**config.mk**
```make
export PLATFORM = asap7
export DESIGN_NAME = pipe_cla_sub_32bit
export DESIGN_NICKNAME = d
export VERILOG_FILES = /design/src/rtl/pipe_cla_sub_32bit.sv
export SDC_FILE = /design/constraint.sdc
export NUM_CORES = 1
export LEC_CHECK = 0
export ABC_AREA = 0
export BUFFER_PORTS_ARGS = -buffer_cell BUFx2_ASAP7_75t_R
export CAP_MARGIN = 5
export CORE_AREA = 1.2 1.2 12 12.2
export CORNER = TC
export DETAILED_ROUTE_END_ITERATION = 8
export DIE_AREA = 0 0 13.2 13.4
export PLACE_DENSITY = 0.94
export SKIP_LAST_GASP = 1
export SYNTH_ARGS = -nofsm -noshare
export SYNTH_HDL_FRONTEND = slang
export SYNTH_HIERARCHICAL = 1
export SYNTH_MINIMUM_KEEP_SIZE = 0
export SYNTH_SLANG_ARGS = --single-unit
```
**constraint.sdc**
```tcl
# times in ps, capacitances in fF
create_clock -name CLK -period 1460 [get_ports CLK]
set_input_delay 73 -clock CLK [delete_from_list [all_inputs] [get_ports CLK]]
set_output_delay 73 -clock CLK [all_outputs]
set_load 5 [all_outputs]
```
**src/rtl/pipe_cla_sub_32bit.sv**
```systemverilog
`default_nettype none
// ============================================================================
// Module   : pipe_cla_sub_32bit
// Purpose  : Two-stage pipelined 32-bit CLA subtractor (A - B - bin) with
//            borrow/zero/neg/ovf flags and valid/ready flow control.
// Revision : 1.0
// ============================================================================

module pipe_cla_sub_32bit_cla4 (
  input  logic [3:0] a_i,
  input  logic [3:0] b_i,
  input  logic       c_i,
  output logic [3:0] s_o,
  output logic       c_o
);
  logic [3:0] g;
  logic [3:0] p;
  logic [3:0] c;

  assign g = a_i & b_i;
  assign p = a_i ^ b_i;

  assign c[0] = c_i;
  assign c[1] = g[0] | (p[0] & c_i);
  assign c[2] = g[1] | (p[1] & g[0]) | (p[1] & p[0] & c_i);
  assign c[3] = g[2] | (p[2] & g[1]) | (p[2] & p[1] & g[0]) | (p[2] & p[1] & p[0] & c_i);
  assign c_o  = g[3] | (p[3] & g[2]) | (p[3] & p[2] & g[1]) | (p[3] & p[2] & p[1] & g[0])
              | (p[3] & p[2] & p[1] & p[0] & c_i);

  assign s_o = p ^ c;
endmodule

module pipe_cla_sub_32bit (
  input  logic        CLK,
  input  logic        RESETn,
  input  logic        in_valid,
  output logic        in_ready,
  input  logic [31:0] A,
  input  logic [31:0] B,
  input  logic        bin,
  output logic        out_valid,
  input  logic        out_ready,
  output logic [31:0] diff,
  output logic        bout,
  output logic        zero,
  output logic        neg,
  output logic        ovf
);
  logic        en1;
  logic        en2;

  logic [4:0]  c_lo;
  logic [15:0] nb_lo;
  logic [15:0] s1_dlo_d;

  logic        s1_valid_q;
  logic [15:0] s1_dlo_q;
  logic        s1_c16_q;
  logic [15:0] s1_ahi_q;
  logic [15:0] s1_bhi_q;

  logic [4:0]  c_hi;
  logic [15:0] nb_hi;
  logic [15:0] dhi_d;
  logic [31:0] diff_d;
  logic        ovf_d;

  logic        out_valid_q;
  logic [31:0] diff_q;
  logic        bout_q;
  logic        zero_q;
  logic        neg_q;
  logic        ovf_q;

  assign en2      = !out_valid_q || out_ready;
  assign en1      = !s1_valid_q || en2;
  assign in_ready = en1;

  // Subtraction as A + ~B + ~bin; carry-out of the top is the inverted borrow.
  assign nb_lo   = ~B[15:0];
  assign c_lo[0] = ~bin;

  for (genvar i = 0; i < 4; i++) begin : g_lo
    pipe_cla_sub_32bit_cla4 u_slice (
      .a_i (A[4*i +: 4]),
      .b_i (nb_lo[4*i +: 4]),
      .c_i (c_lo[i]),
      .s_o (s1_dlo_d[4*i +: 4]),
      .c_o (c_lo[i+1])
    );
  end

  assign nb_hi   = ~s1_bhi_q;
  assign c_hi[0] = s1_c16_q;

  for (genvar i = 0; i < 4; i++) begin : g_hi
    pipe_cla_sub_32bit_cla4 u_slice (
      .a_i (s1_ahi_q[4*i +: 4]),
      .b_i (nb_hi[4*i +: 4]),
      .c_i (c_hi[i]),
      .s_o (dhi_d[4*i +: 4]),
      .c_o (c_hi[i+1])
    );
  end

  assign diff_d = {dhi_d, s1_dlo_q};
  assign ovf_d  = (s1_ahi_q[15] != s1_bhi_q[15]) && (diff_d[31] != s1_ahi_q[15]);

  always_ff @(posedge CLK or negedge RESETn) begin
    if (!RESETn) begin
      s1_valid_q <= 1'b0;
      s1_dlo_q   <= '0;
      s1_c16_q   <= 1'b0;
      s1_ahi_q   <= '0;
      s1_bhi_q   <= '0;
    end else if (en1) begin
      s1_valid_q <= in_valid;
      if (in_valid) begin
        s1_dlo_q <= s1_dlo_d;
        s1_c16_q <= c_lo[4];
        s1_ahi_q <= A[31:16];
        s1_bhi_q <= B[31:16];
      end
    end
  end

  always_ff @(posedge CLK or negedge RESETn) begin
    if (!RESETn) begin
      out_valid_q <= 1'b0;
      diff_q      <= '0;
      bout_q      <= 1'b0;
      zero_q      <= 1'b0;
      neg_q       <= 1'b0;
      ovf_q       <= 1'b0;
    end else if (en2) begin
      out_valid_q <= s1_valid_q;
      if (s1_valid_q) begin
        diff_q <= diff_d;
        bout_q <= ~c_hi[4];
        zero_q <= (diff_d == 32'd0);
        neg_q  <= diff_d[31];
        ovf_q  <= ovf_d;
      end
    end
  end

  assign out_valid = out_valid_q;
  assign diff      = diff_q;
  assign bout      = bout_q;
  assign zero      = zero_q;
  assign neg       = neg_q;
  assign ovf       = ovf_q;
endmodule

`default_nettype wire
```
**asap7_excerpts/config.mk**
```make
# From asap7/config.mk (excerpt)
# A value set with ?= is a default, which the design's own settings replace.
export DONT_USE_CELLS          = *x1p*_ASAP7* *xp*_ASAP7*
export DONT_USE_CELLS          += SDF* ICG*
export IO_PLACER_H             ?= M4
export IO_PLACER_V             ?= M5
export MIN_ROUTING_LAYER       ?= M2
export MIN_CLK_ROUTING_LAYER   ?= M4
export MAX_ROUTING_LAYER       ?= M7
```
**asap7_excerpts/tech.lef**
```lef
# From asap7/lef/asap7_tech_1x_201209.lef (excerpt)
LAYER M2
  TYPE ROUTING ;
  DIRECTION HORIZONTAL ;
  WIDTH 0.018 ;
  PITCH 0.045 0.036 ;
END M2
LAYER M3
  TYPE ROUTING ;
  DIRECTION VERTICAL ;
  PITCH 0.036 ;
  WIDTH 0.018 ;
END M3
LAYER M4
  TYPE ROUTING ;
  DIRECTION HORIZONTAL ;
  PITCH 0.048 ;
  WIDTH 0.024 ;
END M4
LAYER M5
  TYPE ROUTING ;
  DIRECTION VERTICAL ;
  PITCH 0.048 ;
  WIDTH 0.024 ;
END M5
LAYER M6
  TYPE ROUTING ;
  DIRECTION HORIZONTAL ;
  PITCH 0.064 ;
  WIDTH 0.032 ;
END M6
LAYER M7
  TYPE ROUTING ;
  DIRECTION VERTICAL ;
  PITCH 0.064 ;
  WIDTH 0.032 ;
  TYPE ROUTING ;
  DIRECTION VERTICAL ;
END M7
# From asap7/lef/asap7sc7p5t_28_R_1x_220121a.lef (excerpt)
SITE asap7sc7p5t
  CLASS CORE ;
  SIZE 0.054 BY 0.270 ;
END asap7sc7p5t
```
**asap7_excerpts/setRC.tcl**
```tcl
# From asap7/setRC.tcl (excerpt)
# Resistance in kohm and capacitance in fF, per um of wire. Final timing uses extracted values instead.
set_layer_rc -layer M2 -resistance 4.62311E-02 -capacitance 1.84542E-01
set_layer_rc -layer M3 -resistance 3.63251E-02 -capacitance 1.53955E-01
set_layer_rc -layer M4 -resistance 2.03083E-02 -capacitance 1.89434E-01
set_layer_rc -layer M5 -resistance 1.93005E-02 -capacitance 1.71593E-01
set_layer_rc -layer M6 -resistance 1.18619E-02 -capacitance 1.76146E-01
set_layer_rc -layer M7 -resistance 1.25311E-02 -capacitance 1.47030E-01
set_wire_rc -signal -resistance 3.23151E-02 -capacitance 1.73323E-01
set_wire_rc -clock -resistance 5.13971E-02 -capacitance 1.44549E-01
```
**asap7_excerpts/cells.lib**
```liberty
/* Parts of the Liberty data used for synthesis and timing (excerpt, values as in the source).
   Cells: for some kinds of gate, the type with the most total area after synthesis of the first
   run. It also covers part of the worst setup path after layout of the first run. Delay tables are
   given for some arcs of that path, cut to the rows and columns near its slews and loads. Where
   several tables fit an arc's edges, the slowest sets its delay; tables that set no delay on this
   path are left out. The other tables are samples, cut to their first index points. Units and
   nominal conditions, the same in each file, are given once. Everything else is left out. */
/* asap7/lib/NLDM/asap7sc7p5t_AO_RVT_TT_nldm_211120.lib.gz */
library (asap7sc7p5t_AO_RVT_TT_nldm_211120) {
  delay_model : table_lookup;
  capacitive_load_unit (1,ff);
  leakage_power_unit : "1pW";
  time_unit : "1ps";
  voltage_unit : "1V";
  input_threshold_pct_fall : 50;
  input_threshold_pct_rise : 50;
  nom_temperature : 25;
  nom_voltage : 0.7;
  output_threshold_pct_fall : 50;
  output_threshold_pct_rise : 50;
  slew_lower_threshold_pct_fall : 10;
  slew_lower_threshold_pct_rise : 10;
  slew_upper_threshold_pct_fall : 90;
  slew_upper_threshold_pct_rise : 90;
  operating_conditions (PVT_0P7V_25C) {
    process : 1;
    temperature : 25;
    voltage : 0.7;
  }
  power_lut_template (power_template_7x7_x1) {
    variable_1 : input_transition_time;
    variable_2 : total_output_net_capacitance;
  }
  cell (AO21x1_ASAP7_75t_R) {
    area : 0.08748;
    leakage_power () {
      value : 121.333;
    }
    pin (Y) {
      direction : output;
      function : "(A1 * A2) + (B)";
      max_capacitance : 46.08;
      internal_power () {
        related_pin : "B";
        when : "(!A1 * !A2)";
        rise_power (power_template_7x7_x1) {
          index_1 ("5, 10, 20");
          index_2 ("0.72, 1.44");
          values ( \
            "0.101072, 0.105126", \
            "0.096912, 0.100737", \
            "0.092836, 0.0960597" \
          );
        }
      }
    }
    pin (A1) {
      direction : input;
      capacitance : 0.556025;
    }
    pin (A2) {
      direction : input;
      capacitance : 0.57002;
    }
    pin (B) {
      direction : input;
      capacitance : 0.570737;
    }
  }
}
/* asap7/lib/NLDM/asap7sc7p5t_INVBUF_RVT_TT_nldm_220122.lib.gz */
library (asap7sc7p5t_INVBUF_RVT_TT_nldm_211120) {
  lu_table_template (delay_template_7x7_x1) {
    variable_1 : input_net_transition;
    variable_2 : total_output_net_capacitance;
  }
  cell (INVx1_ASAP7_75t_R) {
    area : 0.04374;
    pin (Y) {
      direction : output;
      function : "!A";
      max_capacitance : 46.08;
      timing () {
        related_pin : "A";
        timing_sense : negative_unate;
        timing_type : combinational;
        cell_fall (delay_template_7x7_x1) {
          index_1 ("20, 40");
          index_2 ("0.72, 1.44, 2.88, 5.76");
          values ( \
            "10.1061, 13.3743, 18.4017, 27.697", \
            "13.269, 17.8226, 24.5832, 35.049" \
          );
        }
      }
    }
    pin (A) {
      direction : input;
      capacitance : 0.619928;
    }
  }
}
/* asap7/lib/NLDM/asap7sc7p5t_OA_RVT_TT_nldm_211120.lib.gz */
library (asap7sc7p5t_OA_RVT_TT_nldm_211120) {
  lu_table_template (delay_template_7x7_x1) {
    variable_1 : input_net_transition;
    variable_2 : total_output_net_capacitance;
  }
  cell (OAI21x1_ASAP7_75t_R) {
    area : 0.11664;
    pin (Y) {
      direction : output;
      function : "(!A1 * !A2) + (!B)";
      max_capacitance : 46.08;
      timing () {
        related_pin : "B";
        timing_sense : negative_unate;
        timing_type : combinational;
        when : "(!A1 * A2)";
        cell_rise (delay_template_7x7_x1) {
          index_1 ("10, 20, 40");
          index_2 ("0.72, 1.44");
          values ( \
            "7.60253, 9.22537", \
            "10.0604, 12.2765", \
            "13.3827, 16.5399" \
          );
        }
      }
    }
    pin (A1) {
      direction : input;
      capacitance : 1.1124;
    }
    pin (A2) {
      direction : input;
      capacitance : 0.952497;
    }
    pin (B) {
      direction : input;
      capacitance : 1.25069;
    }
  }
}
/* asap7/lib/NLDM/asap7sc7p5t_SEQ_RVT_TT_nldm_220123.lib */
library (asap7sc7p5t_SEQ_RVT_TT_nldm_220123) {
  lu_table_template (delay_template_7x7) {
    variable_1 : input_net_transition;
    variable_2 : total_output_net_capacitance;
  }
  power_lut_template (passive_power_template_7x1) {
    variable_1 : input_transition_time;
  }
  cell (DFFASRHQNx1_ASAP7_75t_R) {
    area : 0.37908;
    leakage_power () {
      value : 288.555;
    }
    pin (QN) {
      direction : output;
      function : "IQN";
      max_capacitance : 46.08;
      timing () {
        related_pin : "CLK";
        timing_sense : non_unate;
        timing_type : rising_edge;
        cell_rise (delay_template_7x7) {
          index_1 ("10, 20, 40");
          index_2 ("1.44, 2.88");
          values ( \
            "58.1956, 66.7304", \
            "61.5683, 70.0939", \
            "67.1315, 75.668" \
          );
        }
      }
    }
    pin (CLK) {
      direction : input;
      capacitance : 0.462899;
      internal_power () {
        when : "(!D * !RESETN * !SETN * !QN)";
        rise_power (passive_power_template_7x1) {
          index_1 ("5, 10");
          values ( \
            "0.267014, 0.264108" \
          );
        }
      }
    }
    pin (D) {
      direction : input;
      capacitance : 0.561679;
    }
    pin (RESETN) {
      direction : input;
      capacitance : 0.73979;
    }
    pin (SETN) {
      direction : input;
      capacitance : 1.07945;
    }
    ff (IQN,IQNN) {
      clear : "!SETN";
      clocked_on : "CLK";
      next_state : "!D";
      preset : "!RESETN";
    }
  }
}
/* asap7/lib/NLDM/asap7sc7p5t_SIMPLE_RVT_TT_nldm_211120.lib.gz */
library (asap7sc7p5t_SIMPLE_RVT_TT_nldm_211120) {
  lu_table_template (delay_template_7x7_x1) {
    variable_1 : input_net_transition;
    variable_2 : total_output_net_capacitance;
  }
  cell (FAx1_ASAP7_75t_R) {
    area : 0.20412;
    pin (CON) {
      direction : output;
      function : "(!A * !B) + (!A * !CI) + (!B * !CI)";
      max_capacitance : 46.08;
      timing () {
        related_pin : "A";
        timing_sense : negative_unate;
        timing_type : combinational;
        when : "(B * !CI)";
        cell_rise (delay_template_7x7_x1) {
          index_1 ("20, 40");
          index_2 ("2.88, 5.76, 11.52");
          values ( \
            "41.0582, 63.6835, 108.712", \
            "46.5197, 69.115, 114.216" \
          );
        }
      }
    }
    pin (SN) {
      direction : output;
      function : "(A * B * !CI) + (A * !B * CI) + (!A * B * CI) + (!A * !B * !CI)";
      max_capacitance : 46.08;
    }
    pin (A) {
      direction : input;
      capacitance : 1.82696;
    }
    pin (B) {
      direction : input;
      capacitance : 1.99671;
    }
    pin (CI) {
      direction : input;
      capacitance : 1.49446;
    }
  }
  cell (NOR2x1_ASAP7_75t_R) {
    area : 0.08748;
    leakage_power () {
      value : 82.0628;
    }
    pin (Y) {
      direction : output;
      function : "(!A * !B)";
      max_capacitance : 46.08;
    }
    pin (A) {
      direction : input;
      capacitance : 1.00136;
    }
    pin (B) {
      direction : input;
      capacitance : 1.01718;
    }
  }
  cell (OR5x1_ASAP7_75t_R) {
    area : 0.11664;
    pin (Y) {
      direction : output;
      function : "(A) + (B) + (C) + (D) + (E)";
      max_capacitance : 46.08;
      timing () {
        related_pin : "B";
        timing_sense : positive_unate;
        timing_type : combinational;
        cell_fall (delay_template_7x7_x1) {
          index_1 ("10, 20");
          index_2 ("0.72, 1.44");
          values ( \
            "41.3453, 45.8883", \
            "43.4673, 48.015" \
          );
        }
      }
    }
    pin (A) {
      direction : input;
      capacitance : 0.516661;
    }
    pin (B) {
      direction : input;
      capacitance : 0.469667;
    }
    pin (C) {
      direction : input;
      capacitance : 0.468006;
    }
    pin (D) {
      direction : input;
      capacitance : 0.468636;
    }
    pin (E) {
      direction : input;
      capacitance : 0.505944;
    }
  }
  cell (XNOR2x1_ASAP7_75t_R) {
    area : 0.17496;
    pin (Y) {
      direction : output;
      function : "(A * B) + (!A * !B)";
      max_capacitance : 46.08;
      timing () {
        related_pin : "A";
        timing_sense : positive_unate;
        timing_type : combinational;
        when : "B";
        cell_fall (delay_template_7x7_x1) {
          index_1 ("5, 10, 20");
          index_2 ("1.44, 2.88");
          values ( \
            "19.9394, 24.0637", \
            "21.6212, 25.8281", \
            "24.9484, 29.152" \
          );
        }
      }
    }
    pin (A) {
      direction : input;
      capacitance : 1.51956;
    }
    pin (B) {
      direction : input;
      capacitance : 1.51635;
    }
  }
}
```
# --- Use of the excerpt's cells after synthesis of the first run ---
synth_cell_usage:
  columns: ["cell_type", "count", "total_area_um2"]
  rows:
  - ["DFFASRHQNx1", 86, 32.601]
  - ["AO21x1", 54, 4.724]
  - ["NOR2x1", 51, 4.461]
  - ["INVx1", 97, 4.243]
  - ["FAx1", 16, 3.266]
  - ["XNOR2x1", 8, 1.400]
  - ["OR5x1", 3, 0.350]
  - ["OAI21x1", 2, 0.233]
  - ["other types (19)", 153, 16.986]
  - ["all cells", 470, 68.264]

# --- Cell delays on the worst setup path of the routed design of the first run ---
# With extracted wires. A load is pins plus wire; the timer also models wire resistance, so a delay can differ from the table's value at that load.
layout_launch:
  path_kind: "register to register"
  launch_clock_arrival_ps: 63.4
layout_path_arcs:
  columns: ["cell_type", "arc", "edge_in_out", "input_wire_delay_ps", "in_slew_ps", "output_load_fF", "arc_delay_ps"]
  rows:
  - ["DFFASRHQNx1", "CLK->QN", "rise->rise", 0.0, 24.1, 1.89, 65.3]
  - ["INVx1", "A->Y", "rise->fall", 0.2, 30.8, 2.23, 18.9]
  - ["FAx1", "A->CON", "fall->rise", 0.3, 22.6, 3.04, 42.9]
  - ["INVx2", "A->Y", "rise->fall", 0.2, 73.4, 1.03, 14.0]
  - ["MAJx2", "C->Y", "fall->fall", 0.1, 16.5, 1.55, 30.8]
  - ["MAJx2", "C->Y", "fall->fall", 0.3, 13.1, 2.74, 32.7]
  - ["MAJx2", "C->Y", "fall->fall", 0.3, 17.3, 1.69, 31.4]
  - ["FAx1", "CI->CON", "fall->rise", 0.2, 13.7, 3.10, 40.1]
  - ["INVx2", "A->Y", "rise->fall", 0.3, 74.2, 1.04, 14.1]
  - ["MAJx2", "C->Y", "fall->fall", 0.0, 16.6, 1.07, 29.7]
  - ["MAJx2", "C->Y", "fall->fall", 0.1, 11.2, 2.70, 32.1]
  - ["MAJx2", "C->Y", "fall->fall", 0.1, 17.1, 1.70, 31.4]
  - ["[... 2 more ...]", null, null, null, null, null, null]
  - ["MAJx2", "C->Y", "fall->fall", 0.1, 16.1, 1.07, 29.5]
  - ["MAJx2", "C->Y", "fall->fall", 0.1, 11.2, 2.67, 32.0]
  - ["MAJx2", "C->Y", "fall->fall", 0.2, 17.2, 1.56, 31.0]
  - ["FAx1", "CI->CON", "fall->rise", 0.1, 13.1, 2.93, 38.6]
  - ["INVx2", "A->Y", "rise->fall", 0.1, 71.4, 1.13, 14.3]
  - ["MAJx2", "C->Y", "fall->fall", 0.1, 16.7, 1.01, 29.6]
  - ["MAJx2", "C->Y", "fall->fall", 0.1, 11.0, 2.86, 32.4]
  - ["XNOR2x1", "A->Y", "fall->fall", 0.2, 17.7, 2.56, 27.4]
  - ["OR4x1", "A->Y", "fall->fall", 0.2, 22.5, 0.80, 36.0]
  - ["OR5x1", "E->Y", "fall->fall", 0.1, 14.6, 0.76, 47.7]
  - ["OR5x1", "B->Y", "fall->fall", 0.1, 16.5, 1.36, 46.7]
  - ["OAI21x1", "B->Y", "fall->rise", 0.1, 21.3, 0.66, 10.1]
layout_path_end:
  t_arrival_ps: 878.0
  required_ps: 1504.1
  slack_ps: 626.1

==> out/results.txt, run 1 <==
DR WL/cell: 1.66 um
M4 GRT Util: 2.76%
Mapped Cells: 470
via count: 4441
Yosys warning total: 40
Rel. slew slack: 27.5%
Reg clk slew, reported paths: 24 ps
Vias/cell: 6.00
Post-Syn Area: 68.3 um^2
GR Util M3: 16.9%
most common cell after layout, fill and taps aside: BUFx2
fraction of layout cells with a size suffix above 1: 34.4%
max-cap violation count: 0
Yosys cell types: 27
achievable frequency: 1200 MHz
PortBufs: 106
type of origin of the critical path: flip-flop
RSZ-0062 raised after global routing: no
design area: 81.7 um^2
DP HPWL: 1020 um
DIE HEIGHT: 13.4 um
ant diodes: 0
crit path max fanout: 4
setup bufs post-CTS: 0
Fin. Hold Viols: 0
Setup TNS: 0 ps
Num Clock Sinks: 86
pwr/cell area: 2970 nW/um^2
Worst Path Required: 1504 ps
Worst Tran Pin Value: 232 ps
critical path class: reg -> reg
Core Region: 116 um^2
I/O pin total: 107
leak pwr: 48.1 nW
Hold WC Path Type: in -> reg
antenna-violating nets left: 0
Max clock buf depth: 2
Initial Utilization: 58.8%
H-tree Lvls: 3
hold_buf cts: 0
Final Cycle Share: 57.1%
Num CTS Buffers: 9
fillers: 562
Final #Nets: 740
#FFs+latches synth: 86
GRT Util Overall: 8.70%
GRT overflow: 0
DRT Wirelength: 1230 um
skew final: 4.65 ps
most crowded layer after global routing: M2
Seq/Total Area, Yosys: 47.8%
Post-Syn Area per Cell: 0.145 um^2
GR Util M2: 19.0%
largest net degree at the start of global routing: 99
Final GP Congestion: 0.593
Site Rows: 40
vias in the first global route: 4375
final setup violation count: 0
status: finished clean
VDD IR-drop max: 1710 uV
CTS tree: done
most frequent cells in the layout: BUFx2, INVx1, DFFASRHQNx1, TIEHIx1, AO21x1
Post-DP Area: 80.0 um^2
die area: 177 um^2
Final min period: 834 ps
initial DRC count: 127
Residual DRC: 0
Clock Latency Late Sink: 65 ps
Area growth, synth to finish: 19.7%
die width: 13.2 um
max-slew violation count: 0
CTS root buffer: BUFx4
Worst Setup End Kind: flip-flop
first-pass GRT wire length: 2020 um
first-pass iteration count of the detailed router: 4
CP arrival: 878 ps
# resized after CTS: 0
==> state kept, by name, summed over array words and instances (netlist names) <==
register    flops
ovf             1
s1_bhi_q       16
zero            1
s1_ahi_q       16
diff           32
out_valid       1
s1_c16_q        1
s1_valid_q      1
bout            1
s1_dlo_q       16
==> cell usage after synthesis <==
cell type     n  area (um^2)
INVx1        97         4.24
DFFASRHQNx1  86         32.6
AO21x1       54         4.72
NOR2x1       51         4.46
MAJx2        24         3.15
XNOR2x2      24         3.85
NAND2x1      20         1.75
OA21x2       18         1.84
AND2x2       16         1.40
FAx1         16         3.27
AO21x2       11         1.12
BUFx2        11        0.802
INVx2         8        0.467
XNOR2x1       8         1.40
AND4x1        4        0.408
BUFx12f       3        0.787
BUFx4f        3        0.350
OR5x1         3        0.350
AND3x1        2        0.175
OAI21x1       2        0.233
OR3x1         2        0.175
OR4x1         2        0.204
AND2x4        1        0.146
BUFx3         1       0.0875
BUFx6f        1        0.146
OR2x2         1       0.0875
TIEHIx1       1       0.0437
==> per-stage QoR <==
| stage | setup slack (ps) | cells | util (%) | total power, mW | hold WS, ps |
|---|---|---|---|---|---|
| after detailed placement | 633 | 724 | 69.0 | 0.203 | 60.1 |
| after global placement | 650 | 724 | 69.0 | 0.201 | 60.1 |
| after global routing | 607 | 740 | 70.4 | 0.250 | 17.2 |
| after CTS | 628 | 740 | 70.4 | 0.243 | 19.5 |
| after floorplan | 662 | 555 | - | 0.180 | 51.8 |
| final | 626 | 740 | 70.4 | 0.242 | 20.3 |
==> final timing paths <==
kind / depth (start not counted) / end / startpoint / slack (ps)
min reg2reg: 1 / zero / zero / 60
max in group asynchronous: 2 / s1_ahi_q[13] / RESETn / 1288
min in group asynchronous: 1 / diff[23] / RESETn / 28
max reg2reg: 25 / zero / s1_ahi_q[0] / 626
min: 2 / out_valid / out_ready / 20
max: 25 / zero / s1_ahi_q[0] / 626
==> power by group <==
part	leakage, nW	switching, mW	internal (mW)
logic	31.0	0.0595	0.0482
registers	15.0	0.0107	0.0825
clock network	2.03	0.0227	0.0189
==> metal layers <==
metal	up-vias	wire, um
M7	-	0
M6	0	0
M5	0	87
M4	77	137
M3	332	590
M2	2372	416
M1	1660	-
==> cell type report <==
type | count | area, um^2 | share of cell area (%)
clock buffers | 14 | 1.52 | 1.86
clock inverters | 2 | 0.175 | 0.214
inverters | 105 | 4.71 | 5.76
multi-input cells | 259 | 28.7 | 35.2
flip-flops and latches | 86 | 32.6 | 39.9
well taps | 80 | 2.33 | 2.85
tie cells | 86 | 3.76 | 4.60
repair buffers | 108 | 7.90 | 9.67
==> cells by family (layout without fill, tap and decap cells) <==
| kind of cell | after synthesis | after routing | share of synthesized area, % |
|---|---|---|---|
| DFF | 86 | 86 | 47.8 |
| xor gates and xnor gates | 32 | 32 | 7.69 |
| other | 1 | 86 | 0.0641 |
| adders and majority gates | 40 | 40 | 9.40 |
| buffers and inverters | 124 | 229 | 10.1 |
| AOI/OAI and AO/OA | 85 | 85 | 11.6 |
| and+or+nand+nor | 102 | 102 | 13.4 |
==> worst max-delay path: stages, from the launching register on <==
cell	delay, ps
DFFASRHQNx1	65
INVx1	19
FAx1	43
INVx2	14
MAJx2	31
MAJx2	33
MAJx2	31
FAx1	40
INVx2	14
MAJx2	30
MAJx2	32
MAJx2	31
FAx1	39
INVx2	14
MAJx2	30
MAJx2	32
MAJx2	31
FAx1	39
INVx2	14
MAJx2	30
MAJx2	32
XNOR2x1	27
OR4x1	36
OR5x1	48
OR5x1	47
OAI21x1	10
No activity file was read; power rests on OpenSTA's default activity.
==> run 2: changes to the inputs <==
--- a/config.mk
+++ b/config.mk
@@ -5,14 +5,14 @@
 export SDC_FILE = /design/constraint.sdc
 export NUM_CORES = 1
 export LEC_CHECK = 0
-export ABC_AREA = 0
+export ABC_AREA = 1
 export BUFFER_PORTS_ARGS = -buffer_cell BUFx2_ASAP7_75t_R
 export CAP_MARGIN = 5
-export CORE_AREA = 1.2 1.2 12 12.2
+export CORE_AREA = 1.2 1.2 12.7 12.9
 export CORNER = TC
 export DETAILED_ROUTE_END_ITERATION = 8
-export DIE_AREA = 0 0 13.2 13.4
-export PLACE_DENSITY = 0.94
+export DIE_AREA = 0 0 13.9 14.1
+export PLACE_DENSITY = 0.89
 export SKIP_LAST_GASP = 1
 export SYNTH_ARGS = -nofsm -noshare
 export SYNTH_HDL_FRONTEND = slang
==> constraint.sdc (replaced) <==
# times in ps, capacitances in fF
create_clock -name CLK -period 830 [get_ports CLK]
set_input_delay 41.5 -clock CLK [delete_from_list [all_inputs] [get_ports CLK]]
set_output_delay 41.5 -clock CLK [all_outputs]
set_load 5 [all_outputs]
==> run 2 against run 1 <==
Largest power group unchanged. Critical path depth grew 3. Largest cell class is now multi-input gates. First-iteration DRC count rose by 4.7%. Synthesized area is 7.0% higher. Synthesized cell count grew 14%. Maximum frequency grew 17%. Die area increased by 11%. Flip-flop and latch count is the same. Total power up 78%. Utilization fell by 2.3 points. Critical endpoint is now ovf.
==> out/results.txt, run 2 <==
most common cell in the netlist: NAND2x1
fraction of layout cells with a size suffix above 1: 31.7% (-2.7 points)
VDD IR-drop max: 1840 uV (+7.3%)
Reg clk slew, reported paths: 25 ps (about the same)
die width: 13.9 um (+5.3%)
critical path class: reg -> reg
Worst Setup End Kind: flip-flop
most common cell after layout, fill and taps aside: BUFx2
status: finished clean
via count: 4940 (+11%)
area of the multi-input gates: 33.9 um^2 (+18%)
max-slew violation count: 0 (unchanged)
setup bufs post-CTS: 0 (unchanged)
leak pwr: 54.0 nW (+12%)
ant diodes: 0 (unchanged)
max reg flops: 32 (unchanged)
CTS root buffer: BUFx4
final setup violation count: 0 (unchanged)
first-pass GRT wire length: 2190 um (+8.3%)
internal power consumption: 0.260 mW (+74%)
hold_buf cts: 17 (+17)
Site Rows: 42 (+5.0%)
PortBufs: 106 (unchanged)
total design power: 0.431 mW (+78%)
vias in the first global route: 4860 (+11%)
Residual DRC: 0 (unchanged)
Fin. Hold Viols: 0 (unchanged)
ys async rst share: 100% (unchanged)
Area growth, synth to finish: 21.2%
WL M2: 427 um (+2.6%)
crit-path most repeated cell: NAND2x1
Post-Syn Area: 73.0 um^2 (+7.0%)
Initial Utilization: 56.3% (-2.6 points)
sequential cell fraction of total power: 39.1% (+0.7 points)
synth cell count leaders: NAND2x1, INVx1, DFFASRHQNx1
Mapped Cells: 534 (+14%)
GRT Util Overall: 8.51% (-0.19 points)
main flop type after synthesis: DFFASRHQNx1
Seq/Total Area, Yosys: 44.6% (-3.1 points)
CP arrival: 759 ps (-119 ps)
Core Region: 130 um^2 (+12%)
DP HPWL: 996 um (-1.9%)
die area: 196 um^2 (+11%)
Num CTS Buffers: 9 (unchanged)
Slowest Stage Delay on Critical Path: 75 ps (+9 ps)
sequential cell area: 32.6 um^2 (unchanged)
Clock Latency Late Sink: 64 ps (about the same)
worst hold margin: 4.20 ps (-16.1 ps)
Final #Nets: 822 (+11%)
skew final: 4.01 ps (-0.644 ps)
initial DRC count: 133 (+4.7%)
switching part of the total: 39.6% (+1.3 points)
crit path max fanout: 3 (-1)
GRT overflow: 0 (unchanged)
Vias/cell: 5.98 (-0.35%)
first-pass iteration count of the detailed router: 3 (-1)
largest net degree at the start of global routing: 87 (-12%)
fillers: 647 (+15%)
RSZ-0062 raised after global routing: no
Yosys cell types: 22 (-19%)
H-tree Lvls: 3 (unchanged)
DRT Wirelength: 1300 um (+5.8%)
antenna-violating nets left: 0 (unchanged)
#FFs+latches synth: 86 (unchanged)
Final Cycle Share: 85.9% (+29 points)
M4 wire length: 121 um (-12%)
most frequent cells in the layout: BUFx2, NAND2x1, INVx1
Rel. slew slack: 17.2% (-10 points)
achievable frequency: 1400 MHz (+17%)
Num Clock Sinks: 86 (unchanged)
top post-synthesis cells by area: DFFASRHQNx1, NAND2x1, OA21x2
Slowest cell on crit path: DFFASRHQNx1
design area: 88.5 um^2 (+8.3%)
Setup TNS: 0 ps (unchanged)
Final min period: 713 ps (-121 ps)
Post-DP Area: 85.5 um^2 (+6.8%)
reg-to-reg setup timing slack: 117 ps (-509 ps)
DR WL/cell: 1.58 um (-5.2%)
Sw Pwr: 0.171 mW (+84%)
I/O pin total: 107 (unchanged)
Worst Path Required: 876 ps (-628 ps)
Worst Tran Pin Value: 265 ps (+33.0 ps)
Yosys warning total: 40 (unchanged)
Final GP Congestion: 0.568 (-4.3%)
type of origin of the critical path: flip-flop
DIE HEIGHT: 14.1 um (+5.2%)
Post-Syn Area per Cell: 0.137 um^2 (-5.8%)
Hold WC Path Type: in -> reg
pwr/cell area: 4870 nW/um^2 (+64%)
Logic pwr share: 43.2% (-1.2 points)
max-cap violation count: 0 (unchanged)
Max clock buf depth: 2 (unchanged)
clock power share: 17.6% (+0.4 points)
area leader, netlist: DFFASRHQNx1
CTS tree: done
# resized after CTS: 0 (unchanged)
wire length on M3: 670 um (+14%)
top cell type's share of synthesized area: 44.6% (-3.1 points)
run 2: changes by cell type in the layout (fill, tap and decap cells not counted), moves of 15 or more:
cell / change
BUFx2: +15
AO21x1: -19
AND3x1: +16
NAND2x1: +83
AND2x2: -16
AOI21x1: +17
OA21x2: +31
MAJx2: -24
run 2: power groups by stage:
| stage | sequential, mW | clock (mW) | combinational (mW) |
|---|---|---|---|
| after floorplan | 0.169 | 0 | 0.150 |
| after detailed placement | 0.172 | 0 | 0.186 |
| after global placement | 0.171 | 0 | 0.184 |
| after global routing | 0.171 | 0.0804 | 0.196 |
| final | 0.169 | 0.0760 | 0.186 |
| after CTS | 0.169 | 0.0767 | 0.188 |
run 2: kinds of logic after synthesis:
| logic type | Yosys count | synth area share (%) |
|---|---|---|
| simple gates | 172 | 21.0 |
| buf+inv | 123 | 8.84 |
| compound gates | 112 | 15.5 |
| flops | 86 | 44.6 |
| xor+xnor | 24 | 5.43 |
| fa+ha+maj | 16 | 4.47 |
| other cells | 1 | 0.0599 |
run 2: final timing paths:
path	from	end	cells after the start
min	out_ready	out_valid	3
max in group asynchronous	RESETn	diff[9]	1
min in group asynchronous	RESETn	s1_bhi_q[8]	1
min reg2reg	diff[22]	diff[22]	1
max reg2reg	s1_bhi_q[0]	ovf	28
max	s1_bhi_q[0]	ovf	28
run 2: critical path, delay by kind of cell, from the launching register on:
family | cells | cell delay, ps
DFF | 1 | 75
xor gates and xnor gates | 1 | 33
AOI/OAI and AO/OA | 9 | 177
adders and majority gates | 4 | 188
buffers and inverters | 5 | 98
and+or+nand+nor | 9 | 120
run 2: routing by layer:
| metal | part of all wire [%] | track usage (%) | vias to the layer above |
|---|---|---|---|
| M2 | 33 | 17.5 | 2652 |
| M3 | 51 | 17.9 | 308 |
| M1 | - | - | 1892 |
| M6 | 0 | 0 | 0 |
| M7 | 0 | 0 | - |
| M5 | 6.4 | 4.04 | 0 |
| M4 | 9.3 | 2.30 | 88 |
run 2: area by class of cell:
class                           count  share of cell area [%]
Clock buffer                       14                    1.80
Clock inverter                      2                   0.198
Inverter                          105                    5.47
Multi-Input combinational cell    324                    38.3
Sequential cell                    86                    36.8
Tap cell                           84                    2.77
Tie cell                           86                    4.25
Timing Repair Buffer              125                    10.3
run 2: through the flow:
stage	worst slack, ps	instances	util, %
global placement	140	793	65.9
CTS	115	826	68.2
floorplan	162	619	-
detailed placement	119	793	65.9
global route	79.4	826	68.2
finish	117	826	68.2
